Note: the PDK is modified. The flow below ran on ASAP7 with modified .lib files, in which the cells' delays, pin capacitances and power were randomly rescaled. The results are therefore not those of the original ASAP7. The other PDK files (.lef, .gds, wire RC) are unchanged.

`src/rtl/carregador_de_instrucoes_if.sv`:
```
// Byte-stream input and instruction-memory write port of the program loader.
interface carregador_de_instrucoes_if #(
  parameter int ADDR_WIDTH = 26
);
  logic [7:0]            byte_dado;
  logic                  byte_valido;
  logic                  byte_pronto;
  logic                  escrita;
  logic [ADDR_WIDTH-1:0] endereco;
  logic [31:0]           dado;

  // slave: the loader (consumes bytes, drives the memory write port)
  modport slave (
    input  byte_dado, byte_valido,
    output byte_pronto, escrita, endereco, dado
  );

  // master: byte source plus memory side
  modport master (
    output byte_dado, byte_valido,
    input  byte_pronto, escrita, endereco, dado
  );
endinterface

```
`src/rtl/carregador_de_instrucoes.sv`:
```
// Program loader: parses a framed byte stream (count, big-endian words, XOR
// check byte) and writes the words into instruction memory from address 0.
module carregador_de_instrucoes #(
  parameter int MEM_SIZE   = 30,
  parameter int ADDR_WIDTH = 26
) (
  input  logic                        clock,
  input  logic                        reset_n,
  input  logic                        iniciar,
  carregador_de_instrucoes_if.slave   bus,
  output logic                        ocupado,
  output logic                        concluido,
  output logic [1:0]                  erro
);

  typedef enum logic [2:0] {
    OCIOSO, CAB_H, CAB_L, DADOS, CHECK, FIM, ERRO
  } estado_t;

  localparam logic [15:0] MEM_N   = 16'(MEM_SIZE);
  localparam logic [1:0]  ERR_SUM = 2'b01;
  localparam logic [1:0]  ERR_CNT = 2'b10;

  estado_t               state_q, state_d;
  logic [15:0]           n_q, n_d;
  logic [15:0]           idx_q, idx_d;
  logic [1:0]            bcnt_q, bcnt_d;
  logic [23:0]           asm_q, asm_d;
  logic [7:0]            xor_q, xor_d;
  logic                  escrita_q, escrita_d;
  logic [ADDR_WIDTH-1:0] endereco_q, endereco_d;
  logic [31:0]           dado_q, dado_d;
  logic                  conc_q, conc_d;
  logic [1:0]            erro_q, erro_d;

  logic        pronto;
  logic        aceita;
  logic [15:0] n_rx;
  logic [15:0] idx_inc;

  assign pronto  = (state_q == CAB_H) || (state_q == CAB_L) ||
                   (state_q == DADOS) || (state_q == CHECK);
  assign aceita  = bus.byte_valido && pronto;
  assign n_rx    = {n_q[15:8], bus.byte_dado};
  assign idx_inc = idx_q + 16'd1;

  always_comb begin
    state_d    = state_q;
    n_d        = n_q;
    idx_d      = idx_q;
    bcnt_d     = bcnt_q;
    asm_d      = asm_q;
    xor_d      = xor_q;
    escrita_d  = 1'b0;
    endereco_d = endereco_q;
    dado_d     = dado_q;
    conc_d     = conc_q;
    erro_d     = erro_q;

    case (state_q)
      OCIOSO: begin
        if (iniciar) begin
          conc_d  = 1'b0;
          erro_d  = 2'b00;
          idx_d   = '0;
          bcnt_d  = '0;
          xor_d   = '0;
          state_d = CAB_H;
        end
      end
      CAB_H: begin
        if (aceita) begin
          n_d     = {bus.byte_dado, 8'h00};
          xor_d   = xor_q ^ bus.byte_dado;
          state_d = CAB_L;
        end
      end
      CAB_L: begin
        if (aceita) begin
          n_d   = n_rx;
          xor_d = xor_q ^ bus.byte_dado;
          if (n_rx > MEM_N) begin
            // Status is latched on the accepting edge so it is visible while
            // the FSM passes through ERRO/FIM.
            erro_d  = ERR_CNT;
            state_d = ERRO;
          end else if (n_rx == 16'd0) begin
            state_d = CHECK;
          end else begin
            state_d = DADOS;
          end
        end
      end
      DADOS: begin
        if (aceita) begin
          xor_d  = xor_q ^ bus.byte_dado;
          bcnt_d = bcnt_q + 2'd1;
          asm_d  = {asm_q[15:0], bus.byte_dado};
          if (bcnt_q == 2'd3) begin
            escrita_d  = 1'b1;
            dado_d     = {asm_q, bus.byte_dado};
            endereco_d = ADDR_WIDTH'(idx_q);
            idx_d      = idx_inc;
            if (idx_inc == n_q) state_d = CHECK;
          end
        end
      end
      CHECK: begin
        if (aceita) begin
          if (bus.byte_dado == xor_q) begin
            conc_d  = 1'b1;
            state_d = FIM;
          end else begin
            erro_d  = ERR_SUM;
            state_d = ERRO;
          end
        end
      end
      FIM:     state_d = OCIOSO;
      ERRO:    state_d = OCIOSO;
      default: state_d = OCIOSO;
    endcase
  end

  always_ff @(posedge clock or negedge reset_n) begin
    if (!reset_n) begin
      state_q    <= OCIOSO;
      n_q        <= '0;
      idx_q      <= '0;
      bcnt_q     <= '0;
      asm_q      <= '0;
      xor_q      <= '0;
      escrita_q  <= 1'b0;
      endereco_q <= '0;
      dado_q     <= '0;
      conc_q     <= 1'b0;
      erro_q     <= 2'b00;
    end else begin
      state_q    <= state_d;
      n_q        <= n_d;
      idx_q      <= idx_d;
      bcnt_q     <= bcnt_d;
      asm_q      <= asm_d;
      xor_q      <= xor_d;
      escrita_q  <= escrita_d;
      endereco_q <= endereco_d;
      dado_q     <= dado_d;
      conc_q     <= conc_d;
      erro_q     <= erro_d;
    end
  end

  assign bus.byte_pronto = pronto;
  assign bus.escrita     = escrita_q;
  assign bus.endereco    = endereco_q;
  assign bus.dado        = dado_q;
  assign ocupado         = (state_q != OCIOSO);
  assign concluido       = conc_q;
  assign erro            = erro_q;

endmodule

```
`src/flat_wrapper.sv`:
```
// flat-port wrapper written by rule: the top's interface ports become plain ports
module carregador_de_instrucoes_flat 
#(
  parameter int MEM_SIZE   = 30,
  parameter int ADDR_WIDTH = 26
)
  (clock, reset_n, iniciar, ocupado, concluido, erro, bus_byte_dado, bus_byte_valido, bus_byte_pronto, bus_escrita, bus_endereco, bus_dado);
  carregador_de_instrucoes_if #(.ADDR_WIDTH(ADDR_WIDTH)) bus_i ();
  input  logic clock;
  input  logic reset_n;
  input  logic iniciar;
  output logic ocupado;
  output logic concluido;
  output logic [1:0] erro;
  input wire logic [$bits(bus_i.byte_dado)-1:0] bus_byte_dado;
  input wire logic [$bits(bus_i.byte_valido)-1:0] bus_byte_valido;
  output wire logic [$bits(bus_i.byte_pronto)-1:0] bus_byte_pronto;
  output wire logic [$bits(bus_i.escrita)-1:0] bus_escrita;
  output wire logic [$bits(bus_i.endereco)-1:0] bus_endereco;
  output wire logic [$bits(bus_i.dado)-1:0] bus_dado;
  assign bus_i.byte_dado = bus_byte_dado;
  assign bus_i.byte_valido = bus_byte_valido;
  assign bus_byte_pronto = bus_i.byte_pronto;
  assign bus_escrita = bus_i.escrita;
  assign bus_endereco = bus_i.endereco;
  assign bus_dado = bus_i.dado;
  carregador_de_instrucoes #(.MEM_SIZE(MEM_SIZE), .ADDR_WIDTH(ADDR_WIDTH)) u_core (.clock(clock), .reset_n(reset_n), .iniciar(iniciar), .bus(bus_i), .ocupado(ocupado), .concluido(concluido), .erro(erro));
endmodule
```
`config.mk`:
```
export PLATFORM = asap7
export DESIGN_NAME = carregador_de_instrucoes_flat
export DESIGN_NICKNAME = d
export VERILOG_FILES = /design/src/rtl/carregador_de_instrucoes_if.sv /design/src/rtl/carregador_de_instrucoes.sv /design/src/flat_wrapper.sv
export SDC_FILE = /design/constraint.sdc
export NUM_CORES = 1
export LEC_CHECK = 0
export ABC_AREA = 1
export BUFFER_PORTS_ARGS = -buffer_cell BUFx4_ASAP7_75t_R
export CAP_MARGIN = 20
export CORE_ASPECT_RATIO = 1.75
export CORE_UTILIZATION = 45
export CORNER = WC
export CTS_CLUSTER_DIAMETER = 25
export DETAILED_ROUTE_END_ITERATION = 16
export PLACE_DENSITY = 0.62
export SLEW_MARGIN = 20
export SYNTH_ARGS = -nofsm -noshare
export SYNTH_HDL_FRONTEND = slang
export SYNTH_SLANG_ARGS = --single-unit
export TNS_END_PERCENT = 1
export WC_NLDM_LIB_FILES = /design/modified/asap7sc7p5t_AO_RVT_SS_nldm_211120.lib /design/modified/asap7sc7p5t_INVBUF_RVT_SS_nldm_220122.lib /design/modified/asap7sc7p5t_OA_RVT_SS_nldm_211120.lib /design/modified/asap7sc7p5t_SIMPLE_RVT_SS_nldm_211120.lib /design/modified/asap7sc7p5t_SEQ_RVT_SS_nldm_220123.lib
```
`constraint.sdc`:
```
# times in ps, capacitances in fF
create_clock -name clock -period 1262 [get_ports clock]
set_input_delay 126.2 -clock clock [delete_from_list [all_inputs] [get_ports clock]]
set_output_delay 126.2 -clock clock [all_outputs]
set_load 1 [all_outputs]
```
`asap7_excerpts/config.mk`:
```
# From asap7/config.mk (excerpt)
# The design's config.mk overrides what is set with ?=.
export DONT_USE_CELLS          = *x1p*_ASAP7* *xp*_ASAP7*
export DONT_USE_CELLS          += SDF* ICG*
export MIN_ROUTING_LAYER       ?= M2
export MIN_CLK_ROUTING_LAYER   ?= M4
export MAX_ROUTING_LAYER       ?= M7
```
`asap7_excerpts/tech.lef`:
```
# From asap7/lef/asap7_tech_1x_201209.lef (excerpt)
LAYER M1
  TYPE ROUTING ;
  DIRECTION VERTICAL ;
  PITCH 0.036 ;
  WIDTH 0.018 ;
END M1
LAYER M2
  TYPE ROUTING ;
  DIRECTION HORIZONTAL ;
  WIDTH 0.018 ;
  PITCH 0.045 0.036 ;
END M2
LAYER M3
  TYPE ROUTING ;
  DIRECTION VERTICAL ;
  PITCH 0.036 ;
  WIDTH 0.018 ;
END M3
LAYER M4
  TYPE ROUTING ;
  DIRECTION HORIZONTAL ;
  PITCH 0.048 ;
  WIDTH 0.024 ;
END M4
LAYER M5
  TYPE ROUTING ;
  DIRECTION VERTICAL ;
  PITCH 0.048 ;
  WIDTH 0.024 ;
END M5
LAYER M6
  TYPE ROUTING ;
  DIRECTION HORIZONTAL ;
  PITCH 0.064 ;
  WIDTH 0.032 ;
END M6
LAYER M7
  TYPE ROUTING ;
  DIRECTION VERTICAL ;
  PITCH 0.064 ;
  WIDTH 0.032 ;
  TYPE ROUTING ;
  DIRECTION VERTICAL ;
END M7
# From asap7/lef/asap7sc7p5t_28_R_1x_220121a.lef (excerpt)
SITE asap7sc7p5t
  CLASS CORE ;
  SIZE 0.054 BY 0.270 ;
END asap7sc7p5t
```
`asap7_excerpts/setRC.tcl`:
```
# From asap7/setRC.tcl (excerpt)
# kohm/um and fF/um, for estimates until the routed wires are extracted.
set_layer_rc -layer M2 -resistance 4.62311E-02 -capacitance 1.84542E-01
set_layer_rc -layer M3 -resistance 3.63251E-02 -capacitance 1.53955E-01
set_layer_rc -layer M4 -resistance 2.03083E-02 -capacitance 1.89434E-01
set_layer_rc -layer M5 -resistance 1.93005E-02 -capacitance 1.71593E-01
set_layer_rc -layer M6 -resistance 1.18619E-02 -capacitance 1.76146E-01
set_layer_rc -layer M7 -resistance 1.25311E-02 -capacitance 1.47030E-01
set_wire_rc -signal -resistance 3.23151E-02 -capacitance 1.73323E-01
set_wire_rc -clock -resistance 5.13971E-02 -capacitance 1.44549E-01
```
`asap7_excerpts/modified/cells.lib`:
```
/* Modified .lib (not the original ASAP7 values) */
/* Excerpt of the modified library that the flow read. Cells: for some kinds of gate, the type with
   the most instances after synthesis of the first run. It also covers part of the worst setup path
   after synthesis of the first run. Delay tables are given for some arcs of that path, cut to the
   rows and columns near its slews and loads. Where several tables fit an arc's edges, the slowest
   sets its delay; tables that set no delay on this path are left out. The other tables are samples,
   cut to their first index points. Units and nominal conditions, the same in each file, are given
   once. Everything else is left out. */
/* /design/modified/asap7sc7p5t_AO_RVT_SS_nldm_211120.lib (modified) */
library (asap7sc7p5t_AO_RVT_SS_nldm_211120) {
  delay_model : table_lookup;
  capacitive_load_unit (1,ff);
  leakage_power_unit : "1pW";
  time_unit : "1ps";
  voltage_unit : "1V";
  nom_voltage : 0.63;
  lu_table_template (delay_template_7x7_x1) {
    variable_1 : input_net_transition;
    variable_2 : total_output_net_capacitance;
  }
  power_lut_template (power_template_7x7_x1) {
    variable_1 : input_transition_time;
    variable_2 : total_output_net_capacitance;
  }
  cell (AO21x1_ASAP7_75t_R) {
    area : 0.08748;
    leakage_power () {
      value : 2217.84;
    }
    pin (Y) {
      direction : output;
      function : "(A1 * A2) + (B)";
      internal_power () {
        related_pin : "B";
        when : "(!A1 * !A2)";
        rise_power (power_template_7x7_x1) {
          index_1 ("5, 10");
          index_2 ("0.72, 1.44");
          values ( \
            "0.129631, 0.133883", \
            "0.125876, 0.130293" \
          );
        }
      }
    }
    pin (A1) {
      direction : input;
      capacitance : 0.463055;
      rise_capacitance : 0.463055;
      fall_capacitance : 0.456354;
    }
    pin (A2) {
      direction : input;
      capacitance : 0.475427;
      rise_capacitance : 0.475213;
      fall_capacitance : 0.475427;
    }
    pin (B) {
      direction : input;
      capacitance : 0.476227;
      rise_capacitance : 0.472807;
      fall_capacitance : 0.476227;
    }
  }
  cell (AOI21x1_ASAP7_75t_R) {
    area : 0.11664;
    pin (Y) {
      direction : output;
      function : "(!A1 * !B) + (!A2 * !B)";
      timing () {
        related_pin : "B";
        timing_sense : negative_unate;
        timing_type : combinational;
        when : "(A1 * !A2)";
        cell_rise (delay_template_7x7_x1) {
          index_1 ("10, 20, 40");
          index_2 ("0.72, 1.44, 2.88");
          values ( \
            "20.6067, 26.5486, 38.3136", \
            "24.349, 30.2376, 41.883", \
            "30.7436, 37.9464, 49.7326" \
          );
        }
      }
    }
    pin (A1) {
      direction : input;
      capacitance : 0.926505;
      rise_capacitance : 0.918729;
      fall_capacitance : 0.926505;
    }
    pin (A2) {
      direction : input;
      capacitance : 0.796817;
      rise_capacitance : 0.796817;
      fall_capacitance : 0.794793;
    }
    pin (B) {
      direction : input;
      capacitance : 0.959715;
      rise_capacitance : 0.959715;
      fall_capacitance : 0.957816;
    }
  }
}
/* /design/modified/asap7sc7p5t_INVBUF_RVT_SS_nldm_220122.lib (modified) */
library (asap7sc7p5t_INVBUF_RVT_SS_nldm_211120) {
  lu_table_template (delay_template_7x7_x1) {
    variable_1 : input_net_transition;
    variable_2 : total_output_net_capacitance;
  }
  cell (BUFx2_ASAP7_75t_R) {
    area : 0.0729;
    leakage_power () {
      value : 1942.48;
    }
    pin (Y) {
      direction : output;
      function : "A";
      timing () {
        related_pin : "A";
        timing_sense : positive_unate;
        timing_type : combinational;
        cell_rise (delay_template_7x7_x1) {
          index_1 ("5, 10");
          index_2 ("1.44, 2.88");
          values ( \
            "25.6275, 31.19", \
            "27.6194, 33.2069" \
          );
        }
      }
    }
    pin (A) {
      direction : input;
      capacitance : 0.430525;
      rise_capacitance : 0.430525;
      fall_capacitance : 0.430419;
    }
  }
  cell (INVx1_ASAP7_75t_R) {
    area : 0.04374;
    leakage_power () {
      value : 657.657;
    }
    pin (Y) {
      direction : output;
      function : "!A";
    }
    pin (A) {
      direction : input;
      capacitance : 0.526677;
      rise_capacitance : 0.526677;
      fall_capacitance : 0.526082;
    }
  }
  cell (INVx4_ASAP7_75t_R) {
    area : 0.08748;
    pin (Y) {
      direction : output;
      function : "!A";
      timing () {
        related_pin : "A";
        timing_sense : negative_unate;
        timing_type : combinational;
        cell_fall (delay_template_7x7_x1) {
          index_1 ("20, 40, 80");
          index_2 ("2.88, 5.76");
          values ( \
            "23.9672, 31.7167", \
            "32.2954, 43.2146", \
            "43.5577, 58.7534" \
          );
        }
      }
    }
    pin (A) {
      direction : input;
      capacitance : 1.97556;
      rise_capacitance : 1.97556;
      fall_capacitance : 1.97382;
    }
  }
}
/* /design/modified/asap7sc7p5t_OA_RVT_SS_nldm_211120.lib (modified) */
library (asap7sc7p5t_OA_RVT_SS_nldm_211120) {
  lu_table_template (delay_template_7x7_x1) {
    variable_1 : input_net_transition;
    variable_2 : total_output_net_capacitance;
  }
  cell (OAI21x1_ASAP7_75t_R) {
    area : 0.11664;
    leakage_power () {
      value : 2004.67;
    }
    pin (Y) {
      direction : output;
      function : "(!A1 * !A2) + (!B)";
      timing () {
        related_pin : "B";
        timing_sense : negative_unate;
        timing_type : combinational;
        when : "(!A1 * A2)";
        cell_fall (delay_template_7x7_x1) {
          index_1 ("40, 80, 160, 320");
          index_2 ("0.72, 1.44");
          values ( \
            "23.3644, 28.1565", \
            "30.6736, 37.3393", \
            "40.8381, 49.7189", \
            "55.0425, 66.8851" \
          );
        }
      }
    }
    pin (A1) {
      direction : input;
      capacitance : 1.08993;
      rise_capacitance : 1.08993;
      fall_capacitance : 1.07959;
    }
    pin (A2) {
      direction : input;
      capacitance : 0.926829;
      rise_capacitance : 0.926829;
      fall_capacitance : 0.924849;
    }
    pin (B) {
      direction : input;
      capacitance : 1.23761;
      rise_capacitance : 1.23664;
      fall_capacitance : 1.23761;
    }
  }
}
/* /design/modified/asap7sc7p5t_SIMPLE_RVT_SS_nldm_211120.lib (modified) */
library (asap7sc7p5t_SIMPLE_RVT_SS_nldm_211120) {
  lu_table_template (delay_template_7x7_x1) {
    variable_1 : input_net_transition;
    variable_2 : total_output_net_capacitance;
  }
  power_lut_template (power_template_7x7_x1) {
    variable_1 : input_transition_time;
    variable_2 : total_output_net_capacitance;
  }
  cell (AND4x1_ASAP7_75t_R) {
    area : 0.10206;
    leakage_power () {
      value : 2310.28;
    }
    pin (Y) {
      direction : output;
      function : "(A * B * C * D)";
      timing () {
        related_pin : "A";
        timing_sense : positive_unate;
        timing_type : combinational;
        cell_rise (delay_template_7x7_x1) {
          index_1 ("5, 10, 20");
          index_2 ("0.72, 1.44");
          values ( \
            "76.0144, 88.6526", \
            "78.0291, 90.6222", \
            "82.5821, 95.1863" \
          );
        }
      }
    }
    pin (A) {
      direction : input;
      capacitance : 0.425857;
      rise_capacitance : 0.42535;
      fall_capacitance : 0.425857;
    }
    pin (B) {
      direction : input;
      capacitance : 0.393425;
      rise_capacitance : 0.393425;
      fall_capacitance : 0.386642;
    }
    pin (C) {
      direction : input;
      capacitance : 0.390628;
      rise_capacitance : 0.390628;
      fall_capacitance : 0.382665;
    }
    pin (D) {
      direction : input;
      capacitance : 0.40539;
      rise_capacitance : 0.40539;
      fall_capacitance : 0.396398;
    }
  }
  cell (NAND2x1_ASAP7_75t_R) {
    area : 0.08748;
    leakage_power () {
      value : 1315.67;
    }
    pin (Y) {
      direction : output;
      function : "(!A) + (!B)";
      timing () {
        related_pin : "B";
        timing_sense : negative_unate;
        timing_type : combinational;
        cell_fall (delay_template_7x7_x1) {
          index_1 ("10, 20, 40, 80");
          index_2 ("0.72, 1.44, 2.88");
          values ( \
            "10.9098, 14.194, 20.6767", \
            "13.9253, 17.6676, 24.1462", \
            "17.9746, 23.1136, 31.2036", \
            "23.0089, 30.0583, 41.245" \
          );
        }
      }
      internal_power () {
        related_pin : "B";
        rise_power (power_template_7x7_x1) {
          index_1 ("5, 10, 20");
          index_2 ("0.72, 1.44, 2.88");
          values ( \
            "0.224509, 0.231532, 0.23664", \
            "0.215289, 0.224082, 0.230172", \
            "0.208129, 0.212872, 0.22175" \
          );
        }
      }
    }
    pin (A) {
      direction : input;
      capacitance : 0.786164;
      rise_capacitance : 0.786164;
      fall_capacitance : 0.758557;
    }
    pin (B) {
      direction : input;
      capacitance : 0.785777;
      rise_capacitance : 0.785699;
      fall_capacitance : 0.785777;
    }
  }
  cell (NOR2x1_ASAP7_75t_R) {
    area : 0.08748;
    leakage_power () {
      value : 1501.31;
    }
    pin (Y) {
      direction : output;
      function : "(!A * !B)";
    }
    pin (A) {
      direction : input;
      capacitance : 0.73336;
      rise_capacitance : 0.712212;
      fall_capacitance : 0.73336;
    }
    pin (B) {
      direction : input;
      capacitance : 0.74541;
      rise_capacitance : 0.74541;
      fall_capacitance : 0.744066;
    }
  }
  cell (NOR2x2_ASAP7_75t_R) {
    area : 0.1458;
    pin (Y) {
      direction : output;
      function : "(!A * !B)";
      timing () {
        related_pin : "A";
        timing_sense : negative_unate;
        timing_type : combinational;
        cell_fall (delay_template_7x7_x1) {
          index_1 ("40, 80, 160");
          index_2 ("2.88, 5.76");
          values ( \
            "54.4588, 69.2204", \
            "74.6732, 94.6916", \
            "103.391, 131.803" \
          );
        }
      }
    }
    pin (A) {
      direction : input;
      capacitance : 1.4119;
      rise_capacitance : 1.37166;
      fall_capacitance : 1.4119;
    }
    pin (B) {
      direction : input;
      capacitance : 1.50323;
      rise_capacitance : 1.50323;
      fall_capacitance : 1.50127;
    }
  }
  cell (OR3x1_ASAP7_75t_R) {
    area : 0.08748;
    leakage_power () {
      value : 1730.51;
    }
    pin (Y) {
      direction : output;
      function : "(A) + (B) + (C)";
      timing () {
        related_pin : "A";
        timing_sense : positive_unate;
        timing_type : combinational;
        cell_rise (delay_template_7x7_x1) {
          index_1 ("5, 10, 20");
          index_2 ("0.72, 1.44");
          values ( \
            "30.9938, 38.8456", \
            "33.8036, 41.694", \
            "39.407, 47.2556" \
          );
        }
      }
    }
    pin (A) {
      direction : input;
      capacitance : 0.565654;
      rise_capacitance : 0.565654;
      fall_capacitance : 0.564892;
    }
    pin (B) {
      direction : input;
      capacitance : 0.52623;
      rise_capacitance : 0.519438;
      fall_capacitance : 0.52623;
    }
    pin (C) {
      direction : input;
      capacitance : 0.526767;
      rise_capacitance : 0.517565;
      fall_capacitance : 0.526767;
    }
  }
  cell (TIEHIx1_ASAP7_75t_R) {
    area : 0.04374;
    leakage_power () {
      value : 1.95234;
    }
    pin (H) {
      direction : output;
      function : "1";
    }
  }
  cell (XOR2x2_ASAP7_75t_R) {
    area : 0.16038;
    leakage_power () {
      value : 3653.6;
    }
    pin (Y) {
      direction : output;
      function : "(A * !B) + (!A * B)";
      timing () {
        related_pin : "A";
        timing_sense : positive_unate;
        timing_type : combinational;
        when : "!B";
        cell_rise (delay_template_7x7_x1) {
          index_1 ("5, 10, 20");
          index_2 ("1.44, 2.88");
          values ( \
            "51.5106, 61.0315", \
            "53.7819, 63.2825", \
            "57.6946, 67.1948" \
          );
        }
      }
    }
    pin (A) {
      direction : input;
      capacitance : 0.762529;
      rise_capacitance : 0.705156;
      fall_capacitance : 0.762529;
    }
    pin (B) {
      direction : input;
      capacitance : 0.81104;
      rise_capacitance : 0.81104;
      fall_capacitance : 0.803837;
    }
  }
}
/* /design/modified/asap7sc7p5t_SEQ_RVT_SS_nldm_220123.lib (modified) */
library (asap7sc7p5t_SEQ_RVT_SS_nldm_220123) {
  lu_table_template (delay_template_7x7) {
    variable_1 : input_net_transition;
    variable_2 : total_output_net_capacitance;
  }
  power_lut_template (passive_power_template_7x1) {
    variable_1 : input_transition_time;
  }
  cell (DFFASRHQNx1_ASAP7_75t_R) {
    area : 0.37908;
    leakage_power () {
      value : 5726.28;
    }
    pin (QN) {
      direction : output;
      function : "IQN";
      timing () {
        related_pin : "CLK";
        timing_sense : non_unate;
        timing_type : rising_edge;
        cell_rise (delay_template_7x7) {
          index_1 ("5, 10");
          index_2 ("2.88, 5.76, 11.52");
          values ( \
            "144.566, 177.815, 235.617", \
            "147.327, 180.575, 238.381" \
          );
        }
      }
    }
    pin (CLK) {
      direction : input;
      capacitance : 0.381904;
      rise_capacitance : 0.381904;
      fall_capacitance : 0.381388;
      internal_power () {
        when : "(!D * !RESETN * !SETN * !QN)";
        rise_power (passive_power_template_7x1) {
          index_1 ("5, 10, 20");
          values ( \
            "0.195287, 0.19384, 0.19155" \
          );
        }
      }
    }
    pin (D) {
      direction : input;
      capacitance : 0.464474;
      rise_capacitance : 0.464474;
      fall_capacitance : 0.45909;
    }
    pin (RESETN) {
      direction : input;
      capacitance : 0.619542;
      rise_capacitance : 0.619542;
      fall_capacitance : 0.616938;
    }
    pin (SETN) {
      direction : input;
      capacitance : 0.903241;
      rise_capacitance : 0.903241;
      fall_capacitance : 0.902792;
    }
    ff (IQN,IQNN) {
      clear : "!SETN";
      clocked_on : "CLK";
      next_state : "!D";
      preset : "!RESETN";
    }
  }
}
```
# results with the modified .lib
# Yosys cells after proc, flatten, opt, wreduce, memory -nomap -nowiden

Index checks and enable logic that the tools add are counted.

Multiplexer cells: 36
Equality and inequality tests: 18
Magnitude comparators: 1
Add/sub/neg operators: 2
Reductions and logical operators: 23
Bitwise operators: 2

Operators by type and width:

| kind                  | number |
|---|---|
| $mux 16               | 4 |
| $pmux 16 s2           | 2 |
| $mux 3                | 9 |
| $mux 8                | 3 |
| $add 16x1->16 const B | 1 |
| $eq 16x16->1          | 1 |
| $gt 16x5->1 const B   | 1 |
| $logic_not 16->1      | 1 |
| $pmux 8 s2            | 1 |
| $pmux 3 s5            | 1 |
| $reduce_and 3->1      | 5 |
| $mux 2                | 7 |
| $ne 2x2->1 const B    | 6 |
| $ne 2x1->1 const B    | 5 |
| $eq 8x8->1            | 1 |
| $reduce_and 4->1      | 2 |
| $reduce_bool 2->1     | 4 |
| $xor 8x8->8           | 1 |
| $reduce_and 7->1      | 1 |
| $eq 3x2->1 const B    | 2 |
| $mux 1                | 6 |
| $pmux 2 s3            | 1 |
| $reduce_and 6->1      | 1 |
| $reduce_bool 3->1     | 2 |
| 12 further kinds      | 14 |

Output and inout bits: 64
Input port bits: 12
Flip-flop bits (word level): 121
Logic and storage cells: 94

# Depth between registers and ports, before layout

Gate-level depths: netlist of the first run.

Depth in word-level cells: 7
Mapped depth: 15
Depth with buffers taken out: 15

# Worst setup path after synthesis of the first run

Ideal clock, no wire load.

Path kind: register to register
From: reg u_core.idx_q[0]
To: reg u_core.state_q[2]
Arrival: 668.4 ps
Path buffers: 0
Required time: 1205.0 ps
Setup slack: 536.6 ps
Stages on the path, launching flop included: 15
Path through: DFFASRHQNx1 > NOR2x2 > NAND2x2 > INVx4 > NAND2x2 > NAND2x1 > INVx1 > NAND2x1 > NAND2x1 > NAND2x1 > AOI21x1 > NAND3x1 > OAI21x1 > OAI21x1 > NAND2x1

Word-level cells in the longest chain between the ends: 4

Ends and longest elaborated chain:

| element                    | RTL line                        | RTL |
|---|---|---|
| start, declared            | carregador_de_instrucoes.sv:26  | `logic [15:0] idx_q, idx_d;` |
| start signal, assigned     | carregador_de_instrucoes.sv:141 | `idx_q <= idx_d;` |
| $add 16x1->16              | carregador_de_instrucoes.sv:45  | `assign idx_inc = idx_q + 16'd1;` |
| $eq 16x16->1               | carregador_de_instrucoes.sv:104 | `if (idx_inc == n_q) state_d = CHECK;` |
| $ne 2x2->1 (no line)       | n/a                             |  |
| $reduce_and 7->1 (no line) | n/a                             |  |
| end signal, assigned       | carregador_de_instrucoes.sv:139 | `state_q <= state_d;` |
| end, declared              | carregador_de_instrucoes.sv:24  | `estado_t state_q, state_d;` |

Every way passes these cells.
A chain may end at the register's enable or synchronous reset.

# Final worst setup path of the first run

From: reg u_core.state_q[2]
To: out bus_byte_pronto

Word-level cells in the longest chain between the ends: 4

Ends and longest elaborated chain:

| element                                         | RTL line                       | RTL |
|---|---|---|
| $eq 3x1->1 / $eq 3x2->1 (equally long branches) | carregador_de_instrucoes.sv:41 | `assign pronto = (state_q == CAB_H) \|\| (state_q == CAB_L) \|\|` |
| $logic_or 1x1->1 (2 in a row)                   | carregador_de_instrucoes.sv:41 |  |
| $logic_or 1x1->1 *                              | carregador_de_instrucoes.sv:42 | `(state_q == DADOS) \|\| (state_q == CHECK);` |
| end, declared                                   | flat_wrapper.sv:17             | `output wire logic [$bits(bus_i.byte_pronto)-1:0] bus_byte_pronto;` |

Mark *: on every way between the ends. The rest lies on a longest branch, timed or not.

# Use of the excerpt's cells after synthesis of the first run

Cells by type:

| cell                          | number | area of all instances (sq um) |
|---|---|---|
| INVx1                         | 140    | 6.124 |
| DFFASRHQNx1                   | 121    | 45.869 |
| NAND2x1                       | 95     | 8.311 |
| AO21x1                        | 79     | 6.911 |
| NOR2x1                        | 76     | 6.648 |
| BUFx2                         | 51     | 3.718 |
| OAI21x1                       | 22     | 2.566 |
| OR3x1                         | 19     | 1.662 |
| XOR2x2                        | 10     | 1.604 |
| AND4x1                        | 6      | 0.612 |
| NOR2x2                        | 5      | 0.729 |
| AOI21x1                       | 4      | 0.467 |
| INVx4                         | 1      | 0.087 |
| TIEHIx1                       | 1      | 0.044 |
| types not in the excerpt (14) | 91     | 11.824 |
| total                         | 721    | 97.176 |

# Cell delays on the worst setup path before layout of the first run

Ideal clock, no wire load.

Path kind: register to register
Launch clock arrival: 0.0 ps

Arcs:

| cell        | timing arc | transitions  | slew at the input (ps) | load capacitance (fF) | arc delay (ps) | arrival at the output (ps) |
|---|---|---|---|---|---|---|
| DFFASRHQNx1 | CLK -> QN  | rise -> rise | 0.0                    | 4.26                  | 157.7          | 157.7 |
| NOR2x2      | A -> Y     | rise -> fall | 120.2                  | 4.12                  | 99.5           | 257.2 |
| NAND2x2     | A -> Y     | fall -> rise | 101.4                  | 6.07                  | 63.9           | 321.2 |
| INVx4       | A -> Y     | rise -> fall | 74.6                   | 5.50                  | 55.3           | 376.5 |
| NAND2x2     | B -> Y     | fall -> rise | 58.8                   | 2.75                  | 34.2           | 410.7 |
| NAND2x1     | A -> Y     | rise -> fall | 49.7                   | 1.31                  | 23.6           | 434.4 |
| INVx1       | A -> Y     | fall -> rise | 26.4                   | 0.79                  | 32.5           | 466.9 |
| NAND2x1     | B -> Y     | rise -> fall | 37.2                   | 0.79                  | 17.9           | 484.8 |
| NAND2x1     | B -> Y     | fall -> rise | 19.7                   | 0.79                  | 18.2           | 503.0 |
| NAND2x1     | A -> Y     | rise -> fall | 23.5                   | 0.96                  | 16.8           | 519.8 |
| AOI21x1     | B -> Y     | fall -> rise | 20.4                   | 1.02                  | 27.0           | 546.8 |
| NAND3x1     | A -> Y     | rise -> fall | 34.2                   | 1.08                  | 19.4           | 566.2 |
| OAI21x1     | A1 -> Y    | fall -> rise | 23.4                   | 4.66                  | 50.5           | 616.6 |
| OAI21x1     | B -> Y     | rise -> fall | 84.9                   | 0.79                  | 31.9           | 648.6 |
| NAND2x1     | B -> Y     | fall -> rise | 34.4                   | 0.46                  | 19.8           | 668.4 |

Arrival: 668.4 ps
Required time: 1205.0 ps
Setup slack: 536.6 ps

# results with the modified .lib
==> impl_metrics.ini, run 1 <==
[logic_synthesis]
syn_area_per_cell_sq_um = 0.135
synth_top_area_share_pct = 47.2
synth-simple-area-share_pct = 25.1
yosysWarnings = 1
ys_top_cells_by_area = DFFASRHQNx1 47%, NAND2x1 8.6%, AO21x1 7.1%
synth_commonest_cells = 140 x INVx1, 121 x DFFASRHQNx1, 95 x NAND2x1
synth_cells = 721
synthXorXnorAreaFrac_pct = 1.65
synth_compound_area_share_pct = 15.2
syn_area_sq_um = 97.2
synthAdderAreaFrac_pct = 0
synth_largest_area_cell = DFFASRHQNx1
synth-seq-cells = 121
ys.flop_type = DFFASRHQNx1
ys_seq_area_share_pct = 47.2
synth.most_common_cell = INVx1
synth_comb_area_leader = simple AND/OR/NAND/NOR gates
ys_types = 28
async_flop_share_pct = 100

[clock_tree]
clk_pin_slew_ps = 22
cts_resized = 0
numCtsBuffers = 17
h-tree-depth = 4
clk-insertion-delay-late_ps = 123
clockBufferDepth = 2
cts_tree = built
cts_setup_buffers = 0
holdBufCountCts = 0
cts_sinks = 121
root_buffer = BUFx4

[place]
dpl_cell_area_sq_um = 110
dp_hpwl_mm = 1.33
gp_congestion = 0.541
numPortBuffers = 65
dp.cells = 1011

[power]
peakVddDrop_uv = 2130
leakagePower_nw = 1400
swShare_pct = 27.6
combPwrFrac_pct = 35.4
p_sw_w = 0.000108
intPower_w = 0.000281
p_per_area_mw_per_mm2 = 3330
power_frac_clock_pct = 34.0
p_seq_share_pct = 30.6
finalPower_w = 0.000390

[sta]
final_hold_viol_count = 0
fin_crit_ps = 796
fin_skew_ps = 7.65
slew_violations = 0
setup_tns_ps = 0
slew_headroom_pct = 33.6
tightest_slew_ps = 212
rsz0062_at_grt = false
setup_viol = 0
fmax_ghz = 1.26
fin_crit_sh_pct = 63.1

[floorplan]
fp.dieW_microns = 13.1
core_sq_um = 212
fp-row-count = 71
die_y_microns = 21.4
ios = 76
start_util_pct = 45.8
dieArea_sq_um = 281

[worst_setup_path]
r2r-start = u_core.state_q[1]
crit_required_ps = 1136
critical_path_class = reg2out
cp_common_cell = OR3x1
max_stage_delay_ps = 183
setup.worst_path.end_class = output pin
crit_buf_inv = 3
path_max_fanout = 5
crit_chain = INVx1 -> OR3x1 -> INVx2 -> OR3x1 -> BUFx4
critPathArrivalTime_ps = 670
r2r_end = u_core.xor_q[7]
regToRegSetupSlack_ps = 468
crit_family = buffers and inverters
worstSetupStartpointType = flop
ff2ff_path_depth = 7
slowest_stage = DFFASRHQNx1

[route]
viasPerCell = 5.89
wirelength_mm = 1.79
antenna_left = 0
num_vias = 6172
wire_per_inst_microns = 1.71
first_iter_violations = 176
drc = 0
drt_pass1_iterations = 4

[final_layout]
diodes = 0
area_growth_pct = 20.4
nNetsFinal = 904
fillerInstances = 1139
instances_no_fill = 1047
utilization_pct = 55.1
fin_area_sq_um = 117
drive_above_1_share_pct = 17.1

[global_route]
grt_usage_pct = 8.18
grt-ovfl-total = 0
grt_pass1_vias = 5991
grt_pass1_wl_mm = 2.92
grt_max_degree = 69

[flow_run]
cap_violations = 0

[min_path]
worstHoldPathType = in2async

[status]
outcome = complete, no violations
-- power groups by stage --
stage	Sequential (W)	Clock, W	Combinational [W]
finish	0.000119	0.000133	0.000138
global route	0.000121	0.000137	0.000145
CTS	0.000120	0.000134	0.000138
detailed placement	0.000121	0	0.000137
global placement	0.000120	0	0.000135
floorplan	0.000117	0	0.000114
-- sequential cells by signal, indices dropped and copies added (netlist names) --
signal,flops
u_core.asm_q,24
u_core.bcnt_q,2
u_core.bus.dado,32
u_core.bus.endereco,16
u_core.bus.escrita,1
u_core.concluido,1
u_core.erro,2
u_core.idx_q,16
u_core.n_q,16
u_core.state_q,3
u_core.xor_q,8
-- cells by family (layout without fill, tap and decap cells) --
group,count (synthesis),in the layout
DFF,121,121
other,2,131
and+or+nand+nor,242,242
xor gates and xnor gates,10,10
AOI/OAI and AO/OA,145,145
buffers and inverters,201,256
-- worst max path at each step --
| stage | from | endpoint | slack, ps | depth (start not counted) |
|---|---|---|---|---|
| after global routing | u_core.state_q[2] | bus_byte_pronto | 434 | 5 |
| after CTS | u_core.state_q[2] | bus_byte_pronto | 457 | 5 |
| after detailed placement | u_core.state_q[1] | u_core.xor_q[4] | 484 | 7 |
| final | u_core.state_q[2] | bus_byte_pronto | 466 | 5 |
| after floorplan | u_core.idx_q[0] | u_core.state_q[2] | 537 | 14 |
| after global placement | u_core.idx_q[0] | u_core.state_q[2] | 495 | 14 |
-- area by class of cell --
type | instances | area (sq um) | share of cell area [%]
repair buffers | 74 | 8.14 | 6.95
inverters | 150 | 6.85 | 5.86
tie cells | 131 | 5.73 | 4.90
clock buffers | 23 | 4.90 | 4.19
clock inverters | 9 | 0.671 | 0.573
flip-flops and latches | 121 | 45.9 | 39.2
well taps | 142 | 4.14 | 3.54
multi-input cells | 397 | 40.7 | 34.8
-- routing by layer --
metal	vias to the layer above	track usage (%)	share of wire (%)	routed length (microns)
M1	2431	-	-	-
M2	3433	16.5	36	637
M3	257	18.2	55	982
M4	51	2.67	7.0	126
M5	0	2.34	2.4	43
M6	0	0	0	0
M7	-	0	0	0
-- stage by stage --
stage          worst slack (ps)  hold slack [ps]
2_1_floorplan               537             84.1
3_3_place_gp                495              122
3_5_place_dp                484              123
4_1_cts                     457             13.1
5_1_grt                     434             9.09
6_report                    466             13.6
-- cell usage in the layout (no fill, tap or decap), types with 16 or more instances in the layout --
cell,count
TIEHIx1,121
DFFASRHQNx1,121
BUFx10,16
NAND2x1,95
NOR2x1,76
BUFx4,65
NAND3x1,30
OR3x1,19
OAI21x1,22
INVx1,139
AO21x1,79
(Power assumes the default switching activity.)
==> inputs of run 2 (changes only) <==
==> constraint.sdc (replaced) <==
# times in ps, capacitances in fF
create_clock -name clock -period 800 [get_ports clock]
set_input_delay 80 -clock clock [delete_from_list [all_inputs] [get_ports clock]]
set_output_delay 80 -clock clock [all_outputs]
set_load 1 [all_outputs]
# results with the modified .lib
==> run 2 against run 1 <==
Against the previous run: clock skew down 0.21 ps; critical path depth increased by 9; critical path type is now reg2reg; cell area up 0.54%; first-iteration DRC count is 11% lower; wire length up 1.1%; cell count is 1.4% higher; highest routed layer unchanged; hold slack lost 1.4 ps; sequential cell count did not move; clock power increased by 50%; register-to-register slack lost 420 ps; largest power group unchanged; non-clock buffer count rose by 15.
==> impl_metrics.ini, run 2 (synthesis results as in run 1) <==
[sta]
fin_crit_sh_pct = 93.8
setup_viol = 0
fin_crit_ps = 751
setup_tns_ps = 0
fin_skew_ps = 7.44
slew_violations = 0
final_hold_viol_count = 0
fmax_ghz = 1.33
slew_headroom_pct = 39.8
rsz0062_at_grt = false
tightest_slew_ps = 192

[final_layout]
largest_reg_flops = 32
diodes = 0
fillerInstances = 1190
nNetsFinal = 919
drive_above_1_share_pct = 18.5
mostFrequentLayoutCells = 139 x INVx1, 121 x DFFASRHQNx1, 121 x TIEHIx1
area_growth_pct = 21.0
utilization_pct = 55.4
layout.cells.most_common = INVx1

[floorplan]
fp-row-count = 71
core_sq_um = 212
start_util_pct = 45.8
die_y_microns = 21.4
fp.dieW_microns = 13.1
ios = 76
dieArea_sq_um = 281

[power]
combPwrFrac_pct = 36.6
p_sw_w = 0.000170
intPower_w = 0.000436
swShare_pct = 28.0
power_frac_clock_pct = 32.9
p_per_area_mw_per_mm2 = 5170
p_seq_share_pct = 30.5
peakVddDrop_uv = 3050
leakagePower_nw = 1420

[worst_setup_path]
setup.worst_path.end_class = flop
cp_common_cell = NAND2x1
r2r_end = u_core.state_q[1]
ff2ff_path_depth = 14
crit_chain = NOR2x1 -> NAND2x2 -> INVx4 -> NAND2x2 -> NAND2x1 -> INVx1 -> NAND2x1 -> NAND2x1 -> NAND2x1 -> AOI21x1 -> NAND3x1 -> OAI21x1 -> NAND2x1 -> OAI21x1
critPathArrivalTime_ps = 817
crit_required_ps = 866
worstSetupStartpointType = flop
critical_path_class = reg2reg
slowest_stage = DFFASRHQNx1
path_max_fanout = 6
r2r-start = u_core.idx_q[2]
max_stage_delay_ps = 155
regToRegSetupSlack_ps = 49

[min_path]
worstHoldPathType = in2reg
min_to = u_core.n_q[5]
hp-start = bus_byte_dado[5]
min_delay_path_depth = 2

[place]
dp_hpwl_mm = 1.37
numPortBuffers = 65
gp_congestion = 0.540

[global_route]
grt_usage_pct = 8.29
grt_pass1_vias = 6111
grt_pass1_wl_mm = 2.97
grt-ovfl-total = 0
grt_max_degree = 77

[clock_tree]
clockBufferDepth = 2
clk-insertion-delay-late_ps = 122
h-tree-depth = 4
root_buffer = BUFx4
clk_pin_slew_ps = 22
cts_sinks = 121
cts_setup_buffers = 0
numCtsBuffers = 17
cts_tree = built

[route]
drc = 0
first_iter_violations = 157
wire_per_inst_microns = 1.70
viasPerCell = 5.81
drt_pass1_iterations = 4
num_vias = 6167
wirelength_mm = 1.81
antenna_left = 0

[flow_run]
cap_violations = 0

[status]
outcome = complete, no violations
[run 2: changes by cell type in the layout (fill, tap and decap cells not counted), sizes merged]
cell / before / now
BUF: 97 / 113
INV: 159 / 158
[run 2: layout make-up]
type                    instances  area, sq um  area share (%)
multi-input cells             397         40.7            34.6
tie cells                     131         5.73            4.87
inverters                     150         6.85            5.83
clock buffers                  24         4.69            3.99
flip-flops and latches        121         45.9            39.0
well taps                     142         4.14            3.52
clock inverters                 8        0.656           0.558
repair buffers                 89         8.98            7.64
[run 2: per-layer routing]
layer	up-vias	GRT usage [%]	wire length [microns]
M1	2461	-	-
M2	3423	16.6	632
M3	235	18.7	1010
M4	48	2.52	119
M5	0	2.30	43
M6	0	0	0
M7	-	0	0
[run 2: worst max-delay path by stage]
stage | start | slack, ps | depth (start not counted) | endpoint
finish | u_core.idx_q[2] | 49 | 14 | u_core.state_q[1]
global route | u_core.idx_q[4] | 17 | 14 | u_core.state_q[1]
CTS | u_core.idx_q[2] | 49 | 14 | u_core.state_q[2]
detailed placement | u_core.idx_q[2] | 53 | 14 | u_core.state_q[2]
global placement | u_core.idx_q[4] | 72 | 14 | u_core.state_q[2]
floorplan | u_core.idx_q[0] | 75 | 14 | u_core.state_q[2]
[run 2: power by group through the flow]
stage          sequential [W]  combinational (W)  clock [W]
3_5_place_dp         0.000188           0.000222          0
5_1_grt              0.000188           0.000235   0.000207
2_1_floorplan        0.000184           0.000179          0
4_1_cts              0.000186           0.000223   0.000202
6_report             0.000186           0.000222   0.000200
3_3_place_gp         0.000187           0.000219          0
[run 2: critical path, delay by kind of cell (launching register included)]
family | cells | cell delay (ps)
flip-flops | 1 | 155
buffers and inverters | 2 | 94
AO/OA/AOI/OAI | 3 | 103
AND/OR/NAND/NOR | 9 | 339
[run 2: timing repair]
item,CTS,global route
endpoints found under the hold margin,46,0
endpoints found under the setup margin,0,0
hold buffers,5,0
[run 2: per-stage QoR]
| stage | std cells | power, W | hold slack (ps) | instance area, sq um | setup WS [ps] |
|---|---|---|---|---|---|
| after floorplan | 850 | 0.000363 | 37.9 | 103 | 74.6 |
| after CTS | 1062 | 0.000612 | 8.24 | 118 | 48.8 |
| after global routing | 1062 | 0.000630 | 3.54 | 118 | 16.8 |
| final | 1062 | 0.000608 | 12.2 | 118 | 49.4 |
| after detailed placement | 1025 | 0.000410 | 93.5 | 112 | 53.0 |
| after global placement | 1025 | 0.000406 | 93.3 | 112 | 71.9 |
